===== config.mk =====
export PLATFORM = asap7
export DESIGN_NAME = wb_demux
export DESIGN_NICKNAME = d
export VERILOG_FILES = /design/src/rtl/wb_demux.sv
export SDC_FILE = /design/constraint.sdc
export NUM_CORES = 1
export LEC_CHECK = 0
export ABC_AREA = 0
export BUFFER_PORTS_ARGS = -buffer_cell BUFx2_ASAP7_75t_R
export CAP_MARGIN = 20
export CORE_MARGIN = 1
export CORE_UTILIZATION = 40
export CORNER = BC
export DETAILED_ROUTE_END_ITERATION = 12
export PLACE_DENSITY = 0.73
export SLEW_MARGIN = 20
export SYNTH_ARGS = -nofsm -noshare
export SYNTH_HDL_FRONTEND = slang
export SYNTH_SLANG_ARGS = --single-unit
export TNS_END_PERCENT = 10

===== constraint.sdc =====
# times in ps, capacitances in fF
create_clock -name clk -period 210 [get_ports clk]
set_input_delay 0 -clock clk [delete_from_list [all_inputs] [get_ports clk]]
set_output_delay 0 -clock clk [all_outputs]
set_load 3 [all_outputs]

===== src/rtl/wb_demux.sv =====
// Write-back destination demultiplexer: routes an ALU result into the internal W register
// or out to the file register array through a req/ack handshake with timeout.
// Optional: define STATUS_Z_EN to add the z_flag output (zero status of each accepted result).
module wb_demux #(
    parameter int DW      = 8,
    parameter int AW      = 5,
    parameter int TIMEOUT = 15
) (
    input  logic          clk,
    input  logic          rst_n,
    input  logic          in_valid,
    output logic          in_ready,
    input  logic          sel,
    input  logic [DW-1:0] data_in,
    input  logic [AW-1:0] addr_in,
    output logic [DW-1:0] w_reg,
    output logic          w_we,
    output logic          f_req,
    output logic [AW-1:0] f_addr,
    output logic [DW-1:0] f_data,
    input  logic          f_ack,
`ifdef STATUS_Z_EN
    output logic          z_flag,
`endif
    output logic          done,
    output logic          err
);

    localparam int CW = (TIMEOUT < 2) ? 1 : $clog2(TIMEOUT + 1);
    // Last F_WAIT count value: the counter would reach TIMEOUT on this edge.
    localparam logic [CW-1:0] CNT_LAST = CW'(TIMEOUT - 1);

    typedef enum logic {
        IDLE   = 1'b0,
        F_WAIT = 1'b1
    } state_t;

    state_t        r_state;
    state_t        w_state_nxt;
    logic [CW-1:0] r_cnt;
    logic [CW-1:0] w_cnt_nxt;

    logic [DW-1:0] r_w_reg;
    logic [DW-1:0] w_w_reg_nxt;
    logic          r_w_we;
    logic          w_w_we_nxt;
    logic          r_f_req;
    logic          w_f_req_nxt;
    logic [AW-1:0] r_f_addr;
    logic [AW-1:0] w_f_addr_nxt;
    logic [DW-1:0] r_f_data;
    logic [DW-1:0] w_f_data_nxt;
    logic          r_done;
    logic          w_done_nxt;
    logic          r_err;
    logic          w_err_nxt;
    logic          w_accept;

`ifdef STATUS_Z_EN
    logic          r_z;
    logic          w_z_nxt;
`endif

    assign in_ready = (r_state == IDLE);
    assign w_accept = in_valid && (r_state == IDLE);

    always_ff @(posedge clk or negedge rst_n) begin
        if (!rst_n) begin
            r_state  <= IDLE;
            r_cnt    <= '0;
            r_w_reg  <= '0;
            r_w_we   <= 1'b0;
            r_f_req  <= 1'b0;
            r_f_addr <= '0;
            r_f_data <= '0;
            r_done   <= 1'b0;
            r_err    <= 1'b0;
        end else begin
            r_state  <= w_state_nxt;
            r_cnt    <= w_cnt_nxt;
            r_w_reg  <= w_w_reg_nxt;
            r_w_we   <= w_w_we_nxt;
            r_f_req  <= w_f_req_nxt;
            r_f_addr <= w_f_addr_nxt;
            r_f_data <= w_f_data_nxt;
            r_done   <= w_done_nxt;
            r_err    <= w_err_nxt;
        end
    end

    always_comb begin
        w_state_nxt  = r_state;
        w_cnt_nxt    = r_cnt;
        w_w_reg_nxt  = r_w_reg;
        w_w_we_nxt   = 1'b0;
        w_f_req_nxt  = r_f_req;
        w_f_addr_nxt = r_f_addr;
        w_f_data_nxt = r_f_data;
        w_done_nxt   = 1'b0;
        w_err_nxt    = 1'b0;

        case (r_state)
            IDLE: begin
                if (w_accept) begin
                    if (!sel) begin
                        w_w_reg_nxt = data_in;
                        w_w_we_nxt  = 1'b1;
                        w_done_nxt  = 1'b1;
                    end else begin
                        w_f_addr_nxt = addr_in;
                        w_f_data_nxt = data_in;
                        w_f_req_nxt  = 1'b1;
                        w_cnt_nxt    = '0;
                        w_state_nxt  = F_WAIT;
                    end
                end
            end
            F_WAIT: begin
                // An ack on the timeout edge still completes the write.
                if (f_ack) begin
                    w_f_req_nxt = 1'b0;
                    w_done_nxt  = 1'b1;
                    w_cnt_nxt   = '0;
                    w_state_nxt = IDLE;
                end else if (r_cnt == CNT_LAST) begin
                    w_f_req_nxt = 1'b0;
                    w_err_nxt   = 1'b1;
                    w_cnt_nxt   = '0;
                    w_state_nxt = IDLE;
                end else begin
                    w_cnt_nxt = r_cnt + 1'b1;
                end
            end
            default: begin
                w_state_nxt = IDLE;
                w_f_req_nxt = 1'b0;
                w_cnt_nxt   = '0;
            end
        endcase
    end

`ifdef STATUS_Z_EN
    always_comb begin
        w_z_nxt = r_z;
        if (w_accept) begin
            w_z_nxt = (data_in == '0);
        end
    end

    always_ff @(posedge clk or negedge rst_n) begin
        if (!rst_n) begin
            r_z <= 1'b0;
        end else begin
            r_z <= w_z_nxt;
        end
    end

    assign z_flag = r_z;
`endif

    assign w_reg  = r_w_reg;
    assign w_we   = r_w_we;
    assign f_req  = r_f_req;
    assign f_addr = r_f_addr;
    assign f_data = r_f_data;
    assign done   = r_done;
    assign err    = r_err;

endmodule


==> results of run 1 <==
[worst max-delay path: stages (launching register included)]
cell	delay (ps)
DFFASRHQNx1	63
NOR2x2	15
OA31x2	30
AND5x1	30
AO221x2	17
[placed cells by master, fill, tap and decap left out, drive strengths merged, types with 2 or more instances in the layout]
master	n
NOR2	10
AO21	27
INV	33
AND2	12
AND3	4
DFFASRHQN	30
OA21	4
BUF	93
AND5	2
OR2	6
TIEHI	30
[routing by layer]
metal  up-vias  track usage  routed length [um]  share of wire
M2         807        0.130                 152           0.37
M1         620            -                   -              -
M6           0            0                   0              0
M7           -            0                   0              0
M4          25       0.0252                  35          0.086
M5           0       0.0269                  17          0.042
M3          78        0.141                 202           0.50
[cells by family (layout without fill, tap and decap cells)]
| logic type | Yosys count | in the layout |
|---|---|---|
| other cells | 1 | 30 |
| flops | 30 | 30 |
| buf+inv | 36 | 126 |
| compound gates | 33 | 33 |
| simple gates | 35 | 35 |
[final timing paths]
path | from | endpoint | slack [ps] | cells past startpoint
setup / recovery | r_state$_DFF_PN0_ | r_cnt[3]$_DFFE_PN0P_ | 44 | 4
hold reg to reg | f_data[1]$_DFFE_PN0P_ | f_data[1]$_DFFE_PN0P_ | 48 | 2
setup reg to reg | r_state$_DFF_PN0_ | r_cnt[3]$_DFFE_PN0P_ | 44 | 4
max in group asynchronous | rst_n | f_addr[2]$_DFFE_PN0P_ | 177 | 4
min in group asynchronous | rst_n | w_reg[3]$_DFFE_PN0P_ | 10 | 4
hold / removal | sel | r_cnt[0]$_DFFE_PN0P_ | 0.9 | 4
[stage by stage]
step / power [uW] / util / instances
floorplan: 358 / - / 164
global placement: 416 / 0.536 / 255
detailed placement: 417 / 0.536 / 255
CTS: 616 / 0.617 / 303
global route: 633 / 0.619 / 304
finish: 614 / 0.619 / 304
[layout make-up]
cell class | count | area, sq um | area share
clock buffer | 7 | 0.831 | 0.0286
clock inverter | 1 | 0.0729 | 0.00251
inverter | 32 | 1.41 | 0.0486
multi-input combinational | 68 | 6.33 | 0.218
sequential | 30 | 11.4 | 0.391
tap | 50 | 1.46 | 0.0501
tie | 30 | 1.31 | 0.0451
timing repair buffer | 86 | 6.30 | 0.217
[power by group through the flow]
stage          Clock, uW  Combinational, uW  Sequential, uW
2_1_floorplan          0                117             241
3_3_place_gp           0                174             242
3_5_place_dp           0                175             242
4_1_cts              179                200             237
5_1_grt              185                209             239
6_report             177                200             237
==> flow_summary_export.csv, run 1 <==
group,metric,value,unit
worst_setup_path,start_kind,"register",
synthesis,yosys-top-cells-area,"DFFASRHQNx1, AO21x1, INVx1",
detailed_routing,num_vias,1530,
sta,grt_setup_unrepaired,"false",
global_route,grt_pass1_wl,656,um
clock_tree,cts_root_buf,"BUFx2",
detailed_routing,firstDrtPassIters,2,
clock_tree,cts_tree,"built",
worst_setup_path,cp_max_fo,7,
clock_tree,cts_resized,0,
die,die_h,8.99,um
worst_setup_path,arrival,192,ps
synthesis,synth_flop_cell,"DFFASRHQNx1",
synthesis,synth_common_cells,"INVx1, DFFASRHQNx1, AO21x1, AND2x2, NOR2x1",
power,p_sw_frac,0.328,
detailed_routing,drcViolationCount,0,
power,p_seq_frac,0.386,
worst_hold_path,hold_class,"in2reg",
synthesis,avgSynthCellArea,0.145,sq um
final_layout,final_cell_area,29.1,sq um
detailed_routing,vias_per_cell,5.03,
sta,clock_skew,3.61,ps
worst_setup_path,cp-end-kind,"register",
synthesis,seq_area_frac_synth,0.581,
die,die_area,80.9,sq um
synthesis,synth_top_area_share,0.581,
synthesis,synthesis.area,19.6,sq um
synthesis,synth_cell_types,17,
synthesis,synth-async-reset-ratio,1.00,
power,p_int,413,uW
die,rows,25,
global_route,overflow,0,
clock_tree,cts_max_path_buffers,2,
clock_tree,clock_latency,38,ps
global_route,grtUsageTotal,0.0664,
die,die_w,8.99,um
sta,fmax,6.01,GHz
final_layout,syn_to_final_growth,48.7,%
power,ir_drop,4.17,mV
clock_tree,postCtsSetupBuffers,0,
sta,slew_violations,0,
sta,setup_tns,0,ps
clock_tree,cts.sinks,30,
final_layout,n_antenna_cell,0,
placed_design,place_area,25.2,sq um
detailed_routing,routedWlPerCell,1.34,um
global_route,grt_max_degree,31,
power,power.leakage,0.0131,uW
sta,final-hold-violation-count,0,
clock_tree,htreeDepth,2,
worst_setup_path,crit_type,"reg2reg",
power,p_per_area,21100,nW/um^2
sta,slew_headroom,0.688,
synthesis,synth-simple-area-share,0.162,
detailed_routing,drt_iter0_drc,30,
placed_design,post-place-ws,45.4,ps
placed_design,place_congestion,0.486,
synthesis,yosys.area.top_type,"DFFASRHQNx1",
clock_tree,path_clk_slew,24,ps
power,clockPowerShare,0.289,
placed_design,place_hpwl,272,um
synthesis,synth-seq-cells,30,
sta,fin_crit,166,ps
sta,fin_ws,43.6,ps
synthesis,yosysMostFrequentCell,"INVx1",
detailed_routing,routed_wl,406,um
detailed_routing,ant_nets,0,
sta,worst_pin_slew,99.8,ps
power,switchingPower,201,uW
sta,finalCritPeriodShare,0.792,
synthesis,synth_fa_ha_area_frac,0,
die,start_util,0.416,
synthesis,syn_inst,135,
die,coreArea,47.0,sq um
power,combPwrFrac,0.326,
clock_tree,cts_buffers,5,
synthesis,synth_comb_area_leader,"simple AND/OR/NAND/NOR gates",
global_route,grt_pass1_vias,1538,
final_layout,finalNetCount,271,
worst_setup_path,crit_required,236,ps
die,io_pins,44,
synthesis,synth_warnings,1,
synthesis,synth_xor_area_frac,0,
outcome,status,"finished, final reports clean",
final_layout,nFillCells,264,
sta,hold-worst-slack,0.858,ps
sta,finalSetupViolations,0,
synthesis,synth_compound_area_frac,0.161,
placed_design,io_buffers,43,
clock_tree,ctsHoldBuffers,40,
flow_run,maxCapViolations,0,
final_layout,drive_gt1_frac,0.472,
Power figures use the tool's default switching activity.
==> inputs of run 2 (changes only) <==
Clock period 210 ps to 165 ps, I/O delays scaled along.
==> flow_summary_export.csv, run 2 (synthesis gave the netlist of run 1 again) <==
group,metric,value,unit
die,die_area,80.9,sq um
die,io_pins,44,
placed_design,place_congestion,0.485,
worst_setup_path,max_stage_delay,45,ps
global_route,overflow,0,
detailed_routing,drcViolationCount,0,
worst_hold_path,hold_class,"in2reg",
worst_setup_path,reg2reg_from,"r_state$_DFF_PN0_",
worst_setup_path,crit_required,189,ps
die,die_h,8.99,um
clock_tree,cts_tree,"built",
sta,worst_pin_slew,99.5,ps
final_layout,nFillCells,273,
placed_design,place_hpwl,281,um
worst_hold_path,min_to,"r_cnt[0]$_DFFE_PN0P_",
clock_tree,cts_root_buf,"BUFx2",
detailed_routing,drt_iter0_drc,22,
sta,slew_headroom,0.689,
worst_setup_path,path_cells,"BUFx6f > NOR2x2 > OA31x2 > AND5x1 > AO221x2",
detailed_routing,num_vias,1577,
sta,finalSetupViolations,0,
worst_setup_path,r2r_slack,6,ps
power,power.leakage,0.0139,uW
final_layout,drive_gt1_frac,0.487,
detailed_routing,maxUsedRoutingLayer,"M5",
outcome,status,"finished, final reports clean",
sta,fin_ws,5.71,ps
sta,fmax,6.28,GHz
die,rows,25,
sta,final-hold-violation-count,0,
final_layout,multi_input_area,6.33,sq um
final_layout,mostFrequentLayoutCell,"BUFx2",
sta,grt_setup_unrepaired,"false",
worst_setup_path,crit_type,"reg2reg",
clock_tree,cts_max_path_buffers,2,
flow_run,maxCapViolations,0,
clock_tree,cts.sinks,30,
worst_setup_path,r2r_end,"r_cnt[3]$_DFFE_PN0P_",
worst_setup_path,start_kind,"register",
sta,setup_tns,0,ps
detailed_routing,m3_length,198,um
worst_hold_path,holdPathStages,4,
clock_tree,htreeDepth,2,
worst_hold_path,min-delay-start,"sel",
clock_tree,clock_latency,36,ps
detailed_routing,ant_nets,0,
clock_tree,path_clk_slew,20,ps
global_route,grtUsageTotal,0.0690,
power,p_per_area,26100,nW/um^2
clock_tree,cts_buffers,5,
detailed_routing,vias_per_cell,5.07,
final_layout,final_cell_mix,"BUFx2, INVx1, DFFASRHQNx1, TIEHIx1, AO21x1",
detailed_routing,routedWlPerCell,1.31,um
worst_setup_path,cp_slowest_cell,"DFFASRHQNx1",
sta,fin_crit,159,ps
global_route,grt_pass1_wl,693,um
detailed_routing,wl_m4,46,um
worst_setup_path,arrival,183,ps
worst_setup_path,cp-end-kind,"register",
global_route,grt_pass1_vias,1617,
final_layout,n_antenna_cell,0,
die,coreArea,47.0,sq um
final_layout,seq_area,11.4,sq um
final_layout,syn_to_final_growth,52.3,%
worst_setup_path,ff2ff_path_depth,5,
power,ir_drop,5.32,mV
placed_design,post-place-ws,5.27,ps
sta,finalCritPeriodShare,0.965,
final_layout,finalNetCount,278,
worst_setup_path,cp_max_fo,7,
die,die_w,8.99,um
detailed_routing,firstDrtPassIters,2,
global_route,grt_max_degree,31,
sta,slew_violations,0,
placed_design,io_buffers,43,
detailed_routing,m2_length,139,um
die,start_util,0.416,
detailed_routing,routed_wl,407,um
sta,clock_skew,2.39,ps
[run 2: per-layer routing]
layer,global-route usage,vias to the layer above
M3,0.136,96
M4,0.0346,30
M5,0.0297,0
M7,0,-
M1,-,634
M6,0,0
M2,0.139,817
[run 2: how the worst max path moves through the flow]
| stage | start | end | cells past startpoint |
|---|---|---|---|
| finish | r_state$_DFF_PN0_ | r_cnt[3]$_DFFE_PN0P_ | 5 |
| CTS | r_state$_DFF_PN0_ | r_cnt[3]$_DFFE_PN0P_ | 4 |
| detailed placement | r_state$_DFF_PN0_ | r_cnt[3]$_DFFE_PN0P_ | 4 |
| floorplan | r_state$_DFF_PN0_ | r_cnt[3]$_DFFE_PN0P_ | 4 |
| global route | r_state$_DFF_PN0_ | r_cnt[3]$_DFFE_PN0P_ | 5 |
| global placement | r_state$_DFF_PN0_ | r_cnt[3]$_DFFE_PN0P_ | 4 |
[run 2: through the flow]
| stage | area (sq um) | utilization | hold slack, ps | power (uW) | cells |
|---|---|---|---|---|---|
| after CTS | 29.6 | 0.629 | 0.579 | 777 | 309 |
| after global placement | 25.7 | 0.548 | 16.0 | 536 | 260 |
| after global routing | 29.8 | 0.634 | 3.97 | 804 | 311 |
| final | 29.8 | 0.634 | 4.49 | 776 | 311 |
| after floorplan | 20.8 | - | -16.9 | 456 | 164 |
| after detailed placement | 25.7 | 0.548 | 16.2 | 538 | 260 |
[run 2: where the power goes]
group / switching [uW] / internal, uW
sequential: 22.0 / 275
combinational: 137 / 134
clock: 92.7 / 116
total: 251 / 525
[run 2: worst max-delay path, delay by kind of cell (launching register included)]
family          cells  cell delay [ps]
compound gates      2               46
flops               1               45
simple gates        2               38
buf+inv             1               18
[run 2: cell type report]
| class | count | share of cell area |
|---|---|---|
| timing repair buffer | 93 | 0.237 |
| tap | 50 | 0.0489 |
| sequential | 30 | 0.382 |
| inverter | 32 | 0.0475 |
| multi-input combinational | 68 | 0.212 |
| tie | 30 | 0.0440 |
| clock buffer | 8 | 0.0284 |
[run 2: timing repair]
| action | in CTS | in global routing |
|---|---|---|
| gates resized for setup | 0 | 0 |
| hold endpoints to repair | 56 | 1 |
| hold buffers | 41 | 1 |
| setup buffers | 0 | 1 |
| setup endpoints to repair | 0 | 1 |
==> inputs of run 3 (changes only) <==
Settings changed: CORE_ASPECT_RATIO from default to 1.5.
Clock period 165 ps to 170 ps, I/O delays scaled along.
==> flow_summary_export.csv, run 3 (synthesis gave the netlist of run 1 again) <==
group,metric,value,unit
power,combPwrFrac,0.334,
power,p_sw_frac,0.326,
worst_setup_path,cp_max_fo,18,
worst_setup_path,path_cells,"AND3x1 > BUFx3 > NOR2x1 > AO21x1 > BUFx2",
clock_tree,cts.sinks,30,
clock_tree,postCtsSetupBuffers,0,
clock_tree,cts_buffers,5,
detailed_routing,vias_per_cell,4.91,
detailed_routing,drcViolationCount,0,
worst_setup_path,startpoint,"r_state$_DFF_PN0_",
final_layout,finalNetCount,275,
flow_run,maxCapViolations,0,
die,die_h,10.6,um
power,ir_drop,13.2,mV
detailed_routing,m2_length,123,um
final_layout,n_antenna_cell,0,
final_layout,final_cells,320,
power,p_int,514,uW
die,rows,31,
global_route,overflow,0,
worst_setup_path,crit_required,194,ps
clock_tree,cts_max_path_buffers,2,
power,p_per_area,25600,nW/um^2
placed_design,place_congestion,0.502,
sta,fin_crit,163,ps
detailed_routing,m3_length,227,um
sta,slew_headroom,0.698,
worst_setup_path,crit_type,"reg2reg",
sta,final-hold-violation-count,0,
worst_setup_path,cp-end-kind,"register",
worst_setup_path,arrival,187,ps
placed_design,io_buffers,43,
worst_setup_path,r2r_slack,7,ps
sta,worst_pin_slew,96.6,ps
clock_tree,cts_tree,"built",
die,die_area,81.5,sq um
detailed_routing,drt_iter0_drc,17,
worst_hold_path,hold_class,"in2reg",
detailed_routing,routed_wl,408,um
placed_design,place_hpwl,291,um
final_layout,syn_to_final_growth,52.3,%
global_route,grt_pass1_wl,685,um
power,p_seq_frac,0.381,
final_layout,drive_gt1_frac,0.481,
clock_tree,cts_root_buf,"BUFx2",
detailed_routing,firstDrtPassIters,3,
detailed_routing,routedWlPerCell,1.28,um
clock_tree,cts_resized,0,
die,io_pins,44,
global_route,grt_pass1_vias,1635,
global_route,grt_max_degree,31,
detailed_routing,ant_nets,0,
sta,setup_tns,0,ps
global_route,grtUsageTotal,0.0665,
clock_tree,ctsHoldBuffers,40,
die,coreArea,47.5,sq um
worst_hold_path,min-delay-start,"f_ack",
worst_setup_path,cp_slowest_cell,"DFFASRHQNx1",
detailed_routing,num_vias,1572,
sta,clock_skew,2.88,ps
worst_setup_path,reg2reg_from,"r_state$_DFF_PN0_",
sta,finalSetupViolations,0,
power,clockPowerShare,0.284,
final_layout,final_cell_mix,"BUFx2, INVx1, DFFASRHQNx1, TIEHIx1, AO21x1",
final_layout,mostFrequentLayoutCell,"BUFx2",
clock_tree,clock_latency,36,ps
sta,finalCritPeriodShare,0.958,
sta,grt_setup_unrepaired,"false",
worst_setup_path,max_stage_delay,63,ps
clock_tree,path_clk_slew,21,ps
worst_setup_path,start_kind,"register",
power,switchingPower,248,uW
die,die_w,7.71,um
sta,slew_violations,0,
outcome,status,"finished, final reports clean",
die,start_util,0.412,
sta,fmax,6.14,GHz
clock_tree,htreeDepth,2,
power,power.leakage,0.0135,uW
detailed_routing,wl_m4,31,um
placed_design,dpl.cell_count,272,
## run 3: cell count changes in the layout (fill, tap and decap cells not counted), sizes merged
cell / delta
INV: +1
BUF: -4
## run 3: cell type report
| class | instances | area [sq um] |
|---|---|---|
| Multi-Input combinational cell | 68 | 6.33 |
| Timing Repair Buffer | 90 | 6.66 |
| Inverter | 32 | 1.41 |
| Tie cell | 30 | 1.31 |
| Fill cell | 257 | 17.7 |
| Tap cell | 62 | 1.81 |
| Clock buffer | 7 | 0.831 |
| Clock inverter | 1 | 0.0729 |
| Sequential cell | 30 | 11.4 |
## run 3: path summary, 6_finish.rpt
| path | to | cells after the start |
|---|---|---|
| setup / recovery | w_reg[7]$_DFFE_PN0P_ | 5 |
| max in group asynchronous | f_data[3]$_DFFE_PN0P_ | 4 |
| hold / removal | done$_DFF_PN0_ | 4 |
| hold reg to reg | f_addr[2]$_DFFE_PN0P_ | 2 |
| setup reg to reg | w_reg[7]$_DFFE_PN0P_ | 5 |
| min in group asynchronous | w_reg[1]$_DFFE_PN0P_ | 4 |
## run 3: power by group through the flow
stage	registers, uW	logic [uW]	clock network, uW
final	291	255	217
after global routing	293	268	227
after CTS	291	255	218
after detailed placement	297	223	0
after global placement	297	223	0
after floorplan	297	145	0
## run 3: per-stage QoR
stage	worst slack (ps)	total power (uW)	hold WS (ps)	util	instance area (sq um)
after detailed placement	12.8	520	16.4	0.547	26.0
after global placement	15.4	519	16.1	0.547	26.0
final	7.07	762	2.06	0.628	29.8
after CTS	9.15	763	1.19	0.628	29.8
after global routing	1.99	788	0.551	0.628	29.8
after floorplan	3.42	442	-16.9	-	20.8
## run 3: layer usage
layer | track usage | part of all wire | vias up
M2 | 0.118 | 0.30 | 833
M1 | - | - | 628
M6 | 0 | 0 | 0
M5 | 0.0319 | 0.064 | 0
M3 | 0.149 | 0.56 | 77
M4 | 0.0221 | 0.076 | 34
M7 | 0 | 0 | -
## run 3: critical path, delay by kind of cell (launching register included)
family / cells / cell delay, ps
AO/OA/AOI/OAI: 1 / 13
AND/OR/NAND/NOR: 2 / 33
buffers and inverters: 2 / 37
flip-flops: 1 / 63
